$ cat config.mk
export PLATFORM = ihp-sg13g2
export DESIGN_NAME = fetch_buffer_flat
export DESIGN_NICKNAME = d
export VERILOG_FILES = /design/src/rtl/fetch_buffer_if.sv /design/src/rtl/fetch_buffer.sv /design/src/flat_wrapper.sv
export SDC_FILE = /design/constraint.sdc
export NUM_CORES = 1
export LEC_CHECK = 0
export BUFFER_PORTS_ARGS = -buffer_cell sg13g2_buf_2
export CORE_MARGIN = 22
export CORE_UTILIZATION = 40
export DETAILED_ROUTE_END_ITERATION = 7
export SLEW_MARGIN = 20
export SYNTH_ARGS = -nofsm -noshare
export SYNTH_HDL_FRONTEND = slang
export SYNTH_SLANG_ARGS = --single-unit
$ cat constraint.sdc
create_clock -name Clock -period 1.45 [get_ports Clock]
set_input_delay 0.3625 -clock Clock [delete_from_list [all_inputs] [get_ports Clock]]
set_output_delay 0.3625 -clock Clock [all_outputs]
set_load 0.02 [all_outputs]
$ cat src/rtl/fetch_buffer_if.sv
// Instruction-memory port plus core-side fetch handshake of the fetch buffer.
// master = fetch_buffer side; slave = memory/core environment side.
interface fetch_buffer_if #(
  parameter int ADDR_W  = 8,
  parameter int INSTR_W = 8
);
  logic [ADDR_W-1:0]  MemEndereco;
  logic               MemLeitura;
  logic [INSTR_W-1:0] MemInstrucao;
  logic               Redirect;
  logic [ADDR_W-1:0]  RedirectPC;
  logic               InstrValid;
  logic [INSTR_W-1:0] Instrucao;
  logic [ADDR_W-1:0]  InstrPC;
  logic               InstrReady;
  logic               Halt;

  modport master (
    output MemEndereco, MemLeitura, InstrValid, Instrucao, InstrPC, Halt,
    input  MemInstrucao, Redirect, RedirectPC, InstrReady
  );

  modport slave (
    input  MemEndereco, MemLeitura, InstrValid, Instrucao, InstrPC, Halt,
    output MemInstrucao, Redirect, RedirectPC, InstrReady
  );
endinterface

$ cat src/rtl/fetch_buffer.sv
// Fetch front end: own PC, one synchronous read per cycle, tagged FIFO to the core, halt/redirect.
// Issue N, push N+1, InstrValid N+2; InstrReady=0 stalls issue once count+inflight reaches DEPTH.
module fetch_buffer #(
  parameter int DEPTH   = 4,
  parameter int ADDR_W  = 8,
  parameter int INSTR_W = 8,
  parameter logic [INSTR_W-1:0] HALT_OPCODE = '0
) (
  input logic            Clock,
  input logic            Reset,
  fetch_buffer_if.master bus
);
  localparam int PTR_W = $clog2(DEPTH);
  localparam int CNT_W = PTR_W + 1;
  localparam logic [CNT_W:0] DEPTH_LIM = (CNT_W + 1)'(DEPTH);

  typedef struct packed {
    logic [INSTR_W-1:0] instr;
    logic [ADDR_W-1:0]  pc;
  } entry_t;

  entry_t             fifoMem [DEPTH];
  entry_t             headEntry;
  logic [PTR_W-1:0]   wrPtr;
  logic [PTR_W-1:0]   rdPtr;
  logic [CNT_W-1:0]   count;
  logic [CNT_W:0]     occupancy;
  logic [ADDR_W-1:0]  fetchPC;
  logic [ADDR_W-1:0]  lastAddr;
  logic [ADDR_W-1:0]  tag;
  logic               inflight;
  logic               haltSeen;
  logic               haltReg;
  logic               issue;
  logic               push;
  logic               pop;
  logic               headValid;

  // Credit uses registered count/inflight only, so a same-cycle pop frees nothing.
  always_comb begin
    occupancy = {1'b0, count} + {{CNT_W{1'b0}}, inflight};
    headValid = (count != '0);
    headEntry = fifoMem[rdPtr];
    issue     = !Reset && !haltSeen && !bus.Redirect && (occupancy < DEPTH_LIM);
    push      = !Reset && !bus.Redirect && inflight && !haltSeen;
    pop       = !Reset && !bus.Redirect && headValid && bus.InstrReady;
  end

  assign bus.MemLeitura  = issue;
  assign bus.MemEndereco = issue ? fetchPC : lastAddr;
  assign bus.InstrValid  = headValid;
  assign bus.Instrucao   = headValid ? headEntry.instr : '0;
  assign bus.InstrPC     = headValid ? headEntry.pc : '0;
  assign bus.Halt        = haltReg;

  always_ff @(posedge Clock) begin
    if (push) begin
      fifoMem[wrPtr] <= '{instr: bus.MemInstrucao, pc: tag};
    end
  end

  always_ff @(posedge Clock) begin
    if (Reset) begin
      fetchPC  <= '0;
      lastAddr <= '0;
      tag      <= '0;
      inflight <= 1'b0;
      haltSeen <= 1'b0;
      haltReg  <= 1'b0;
      wrPtr    <= '0;
      rdPtr    <= '0;
      count    <= '0;
    end else if (bus.Redirect) begin
      // Flush: buffered entries and the outstanding read are abandoned.
      fetchPC  <= bus.RedirectPC;
      inflight <= 1'b0;
      haltSeen <= 1'b0;
      haltReg  <= 1'b0;
      wrPtr    <= '0;
      rdPtr    <= '0;
      count    <= '0;
    end else begin
      inflight <= issue;
      if (issue) begin
        fetchPC  <= fetchPC + ADDR_W'(1);
        lastAddr <= fetchPC;
        tag      <= fetchPC;
      end
      if (push) begin
        wrPtr <= wrPtr + PTR_W'(1);
      end
      if (pop) begin
        rdPtr <= rdPtr + PTR_W'(1);
      end
      if (push && !pop) begin
        count <= count + CNT_W'(1);
      end else if (pop && !push) begin
        count <= count - CNT_W'(1);
      end
      if (push && (bus.MemInstrucao == HALT_OPCODE)) begin
        haltSeen <= 1'b1;
      end
      if (pop && (headEntry.instr == HALT_OPCODE)) begin
        haltReg <= 1'b1;
      end
    end
  end
endmodule

$ cat src/flat_wrapper.sv
// flat-port wrapper written by rule: the top's interface ports become plain ports
module fetch_buffer_flat 
#(
  parameter int DEPTH   = 4,
  parameter int ADDR_W  = 8,
  parameter int INSTR_W = 8,
  parameter logic [INSTR_W-1:0] HALT_OPCODE = '0
)
  (Clock, Reset, bus_MemEndereco, bus_MemLeitura, bus_InstrValid, bus_Instrucao, bus_InstrPC, bus_Halt, bus_MemInstrucao, bus_Redirect, bus_RedirectPC, bus_InstrReady);
  fetch_buffer_if #(.ADDR_W(ADDR_W), .INSTR_W(INSTR_W)) bus_i ();
  input logic Clock;
  input logic Reset;
  output wire logic [$bits(bus_i.MemEndereco)-1:0] bus_MemEndereco;
  output wire logic [$bits(bus_i.MemLeitura)-1:0] bus_MemLeitura;
  output wire logic [$bits(bus_i.InstrValid)-1:0] bus_InstrValid;
  output wire logic [$bits(bus_i.Instrucao)-1:0] bus_Instrucao;
  output wire logic [$bits(bus_i.InstrPC)-1:0] bus_InstrPC;
  output wire logic [$bits(bus_i.Halt)-1:0] bus_Halt;
  input wire logic [$bits(bus_i.MemInstrucao)-1:0] bus_MemInstrucao;
  input wire logic [$bits(bus_i.Redirect)-1:0] bus_Redirect;
  input wire logic [$bits(bus_i.RedirectPC)-1:0] bus_RedirectPC;
  input wire logic [$bits(bus_i.InstrReady)-1:0] bus_InstrReady;
  assign bus_MemEndereco = bus_i.MemEndereco;
  assign bus_MemLeitura = bus_i.MemLeitura;
  assign bus_InstrValid = bus_i.InstrValid;
  assign bus_Instrucao = bus_i.Instrucao;
  assign bus_InstrPC = bus_i.InstrPC;
  assign bus_Halt = bus_i.Halt;
  assign bus_i.MemInstrucao = bus_MemInstrucao;
  assign bus_i.Redirect = bus_Redirect;
  assign bus_i.RedirectPC = bus_RedirectPC;
  assign bus_i.InstrReady = bus_InstrReady;
  fetch_buffer #(.DEPTH(DEPTH), .ADDR_W(ADDR_W), .INSTR_W(INSTR_W), .HALT_OPCODE(HALT_OPCODE)) u_core (.Clock(Clock), .Reset(Reset), .bus(bus_i));
endmodule
Yosys cells after proc, flatten, opt, wreduce, memory -nomap -nowiden. Memories as Yosys holds them, arrays and structs flattened. A register that Yosys moved wholly into a read port is not among the register bits. Cells that the tools add are included.

Bits of input ports: 20. Register bits after elaboration: 34. RAM bits: 64. Memories kept: 1.

Memories: u_core.fifoMem (words 4, width 16, rd ports 1, clocked after memory_dff 1, wr ports 1, line fetch_buffer.sv:22) `entry_t fifoMem [DEPTH];`.

Bitwise operators: 1. Reductions and logical operators: 24. Add/sub/neg operators: 6. $lt $le $gt $ge: 1. Muxes and demuxes: 11.

Operator list (count): $mux W8 (5); $logic_not A8 Y1 (2); $logic_and A1 B1 Y1 (12); $add A8 B1 Y8 const B (1); $mux W3 (2); $logic_not A1 Y1 (5); $add A2 B1 Y2 const B (2); $add A3 B1 Y4 (1); $lt A4 B3 Y1 const B (1); $mux W2 (2); $reduce_bool A2 Y1 (2); $add A3 B1 Y3 const B (1); $reduce_bool A3 Y1 (1); $sub A3 B1 Y3 const B (1); $mux W1 (2); $reduce_and A2 Y1 (1); $reduce_or A2 Y1 (1); $not A1 Y1 (1).

Logic depth before layout (Yosys ltp).
Depth in word-level cells: 8. Mapped depth: 9. Depth with buffers taken out: 6.

Least setup slack after synthesis. OpenSTA, ideal clock, no wires.

Kind: input to output. Start: input port bus_Redirect. End: output port bus_MemEndereco[0]. Stages: 7. Arrival: 1109 ps. Path buffers: 2. Setup slack: -22 ps. Cells stage by stage: buf_4 nor4_2 nand2_2 inv_2 buf_8 and2_2 a21o_1.

Word-level cells in the longest chain between the ends: 4.

RTL lines: start: declaration (line flat_wrapper.sv:20) `input wire logic [$bits(bus_i.Redirect)-1:0] bus_Redirect;`; $logic_not A1 Y1 (line fetch_buffer.sv:44) `issue = !Reset && !haltSeen && !bus.Redirect && (occupancy < DEPTH_LIM);`; $logic_and A1 B1 Y1 (2 in series) (line fetch_buffer.sv:44); $mux W8; end: declaration (line flat_wrapper.sv:13) `output wire logic [$bits(bus_i.MemEndereco)-1:0] bus_MemEndereco;`.

No other way between the ends.

Worst setup path in the final report.
Start: register u_core.count[1]. End: output port bus_Instrucao[2].

Word-level cells in the longest chain between the ends: 2.

RTL lines: start: declaration (line fetch_buffer.sv:26) `logic [CNT_W-1:0] count;`; start signal: assignment (line fetch_buffer.sv:96) `count <= count + CNT_W'(1);`; start signal: assignment (line fetch_buffer.sv:98) `count <= count - CNT_W'(1);`; $reduce_bool A3 Y1 (line fetch_buffer.sv:42) `headValid = (count != '0);`; $mux W8 (line fetch_buffer.sv:52) `assign bus.Instrucao = headValid ? headEntry.instr : '0;`; end: declaration (line flat_wrapper.sv:16) `output wire logic [$bits(bus_i.Instrucao)-1:0] bus_Instrucao;`.

No other way between the ends.

==> flow_summary.yaml <==
run_status:
  status: "finished, violations left"
  violations: "max-fanout violations, negative setup slack"
global_routing:
  antenna_found_initial: 0
  grt_max_degree: 17
  grt_use_total_pct: 5.66
  grt-ovfl-total: 0
  grt_pass1_vias: 3532
  grt_pass1_wl_mm: 23.0
power:
  irDropWorstVdd_uv: 3800
  power_mw: 6.71
  powerDensity_nw_per_um2: 605
  power.leakage_nw: 690
synthesis:
  ys_types: 35
  synthFlopType: "dfrbpq_1"
  synthCells: 366
  synth-seq-area-share_pct: 58.4
  yosysWarnings: 1
  syn-cell-area_um2: 8390
  synth.ff_latch_count: 100
  syn_avg_cell_area_um2: 22.9
setup_path:
  r2r-end: "u_core.fetchPC[4]"
  worstSetupPathType: "flip-flop to output port"
  worstSetupPathDepth: 7
  max_stage_delay_ps: 180
  end_kind: "output port"
  cp-startpoint: "u_core.count[1]"
  r2r_slack_ps: 260
  critPathBufInv: 5
  reg2reg_from: "u_core.inflight"
  startpoint_type: "flip-flop"
  endpoint: "bus_Instrucao[2]"
  arrival_ps: 1170
  crit_path_top_delay_cell: "dfrbpq_2"
  cp_top_family: "buffers and inverters"
  reg2regPathDepth: 8
  path_cells: "buf_1 > buf_8 > or3_1 > buf_8 > buf_2 > and2_1 > buf_2"
  cp.required_ps: 1090
  crit_fanout: 6
clock_network:
  numClockSinks: 100
  clk_pin_slew_ps: 30
  cts.htree.levels: 4
  root_buffer: "buf_8"
  cts_buffers: 17
  cts_tree: "built"
  clk_latency_ps: 300
  clk_path_buf_depth: 2
route:
  drc: 0
  vias: 3161
  wl_per_cell_um: 24.3
  vias_per_cell: 5.40
  wl_mm: 14.2
  drtAntennaViolNets: 0
  dr.pass1.iters: 4
  drtIter0Drc: 81
flow_run:
  drv_cap: 0
timing:
  rsz0062_at_grt: "yes"
  fin_crit_ps: 1530
  hold_viol: 0
  drv_slew: 0
  period_share_pct: 106
  drv_fanout: 1
  fmax_ghz: 0.653
  slew_headroom_pct: 91.7
  finalWorstSetupSlack_ps: -81.3
  skew_ps: 3.72
  worst_slew_pin_slew_ps: 209
  final-setup-viol-count: 25
die:
  start_util_pct: 40.4
  fp.dieW_um: 189
  die_area_um2: 35700
  coreArea_um2: 20800
  io_pins: 47
  fp.dieH_um: 189
  nWellTaps: 0
  rows: 38
final_layout:
  area_growth_pct: 32.2
  nets: 595
  post_layout_nonfiller_instances: 585
  antenna_cells: 0
  drive_above_1_share_pct: 18.5
placed_design:
  dp_hpwl_mm: 10.6
  portBuffers: 46
  gp_congestion: 0.506
  dp_cells: 536
min_path:
  hp-class: "primary input to flip-flop"
layout make-up:
class	count	area [um^2]
tie cells	100	726
fillers	1086	9660
clock buffers	17	749
repair buffers	118	1400
clock inverters	12	65.3
multi-input cells	227	3180
flip-flops and latches	100	4910
inverters	11	65.3
per-layer routing:
layer	part of all wire [%]	wire [um]	vias up	track usage, %
Metal2	54	7690	1422	13.8
Metal4	0.99	140	0	0
Metal5	0	0	-	0
Metal3	45	6380	23	9.32
Metal1	-	-	1716	-
kinds of logic (layout without fill, tap and decap cells):
kind of cell,count (synthesis),count (layout),synth area share [%]
buffers and inverters,38,158,3.89
muxes,81,81,21.3
AOI/OAI and AO/OA,41,41,4.80
and+or+nand+nor,100,100,10.6
DFF,100,100,58.4
xor gates and xnor gates,5,5,0.865
other,1,100,0.0865
where the power goes:
part           switching [mW]  total (mW)  internal, mW
sequential             0.0402        3.90          3.86
combinational           0.150       0.322         0.172
clock                   0.815        2.49          1.68
total                    1.00        6.71          5.70
through the flow:
stage	hold WS (ps)	setup TNS, ps	area, um^2	setup slack (ps)	util, %
2_1_floorplan	276	-34.4	9140	-9.00	-
6_report	254	-1540	11100	-81.3	53.4
3_3_place_gp	290	-24.4	9750	-22.1	47.0
3_5_place_dp	298	-268	9750	-59.8	47.0
4_1_cts	239	-1130	10900	-85.5	52.5
5_1_grt	237	-3680	11100	-171	53.4
Yosys cell counts, types with 3 or more instances:
cell type,number,area share (%)
a21oi_1,22,2.4
nor4_1,3,0.39
inv_1,10,0.65
nand2_1,22,1.9
nand4_1,3,0.39
buf_4,5,0.87
a22oi_1,3,0.39
nor2b_1,11,1.2
a21o_1,4,0.61
and2_1,17,1.8
dfrbpq_1,100,58
mux2_1,65,14
xor2_1,3,0.52
buf_1,12,1.0
nor2_1,17,1.5
nand3_1,9,0.97
nor3_1,6,0.65
o21ai_1,10,1.1
mux4_1,16,7.3
buf_2,9,0.97
cell usage in the layout, fill, tap and decap left out, types with 6 or more instances in the layout:
master    synthesis  final
a21oi_1          22     22
mux4_1           16     16
buf_1            12     45
buf_2             9     44
inv_1            10     22
and2_1           17     14
buf_4             5      6
mux2_1           65     65
nand2_1          22     18
nand3_1           9      9
nor2_1           17     17
buf_16            0     18
buf_8             1     22
tiehi             1    100
dfrbpq_1        100     94
dfrbpq_2          0      6
o21ai_1          10     10
nor2b_1          11     11
nor3_1            6      6
repair_timing:
| action | in CTS | in global routing |
|---|---|---|
| pin swaps | 4 | 4 |
| setup buffers | 18 | 4 |
| hold buffers | 0 | 0 |
| gates cloned | 0 | 0 |
| setup endpoints to repair | 24 | 25 |
| resized for setup | 34 | 18 |
worst min path at each step:
stage / from / end / slack (ps) / cells after the start
finish: bus_RedirectPC[0] / u_core.fetchPC[0] / 250 / 3
global route: bus_RedirectPC[5] / u_core.fetchPC[5] / 240 / 3
CTS: bus_RedirectPC[5] / u_core.fetchPC[5] / 240 / 3
detailed placement: u_core.bus.Halt / u_core.bus.Halt / 300 / 2
global placement: u_core.bus.Halt / u_core.bus.Halt / 290 / 2
floorplan: u_core.lastAddr[6] / u_core.lastAddr[6] / 280 / 2
worst min-delay path: cells and delay by family:
kind	cells	cell delay, ps
and+or+nand+nor	2	100
buffers and inverters	1	60
sequential cells by signal, indices dropped and copies added (netlist names), named ones only:
signal / cells
u_core.bus.Halt: 1
u_core.count: 3
u_core.fetchPC: 8
u_core.fifoMem: 64
u_core.haltSeen: 1
u_core.inflight: 1
u_core.lastAddr: 8
u_core.rdPtr: 2
u_core.tag: 8
u_core.wrPtr: 2
Power figures use the tool's default switching activity.
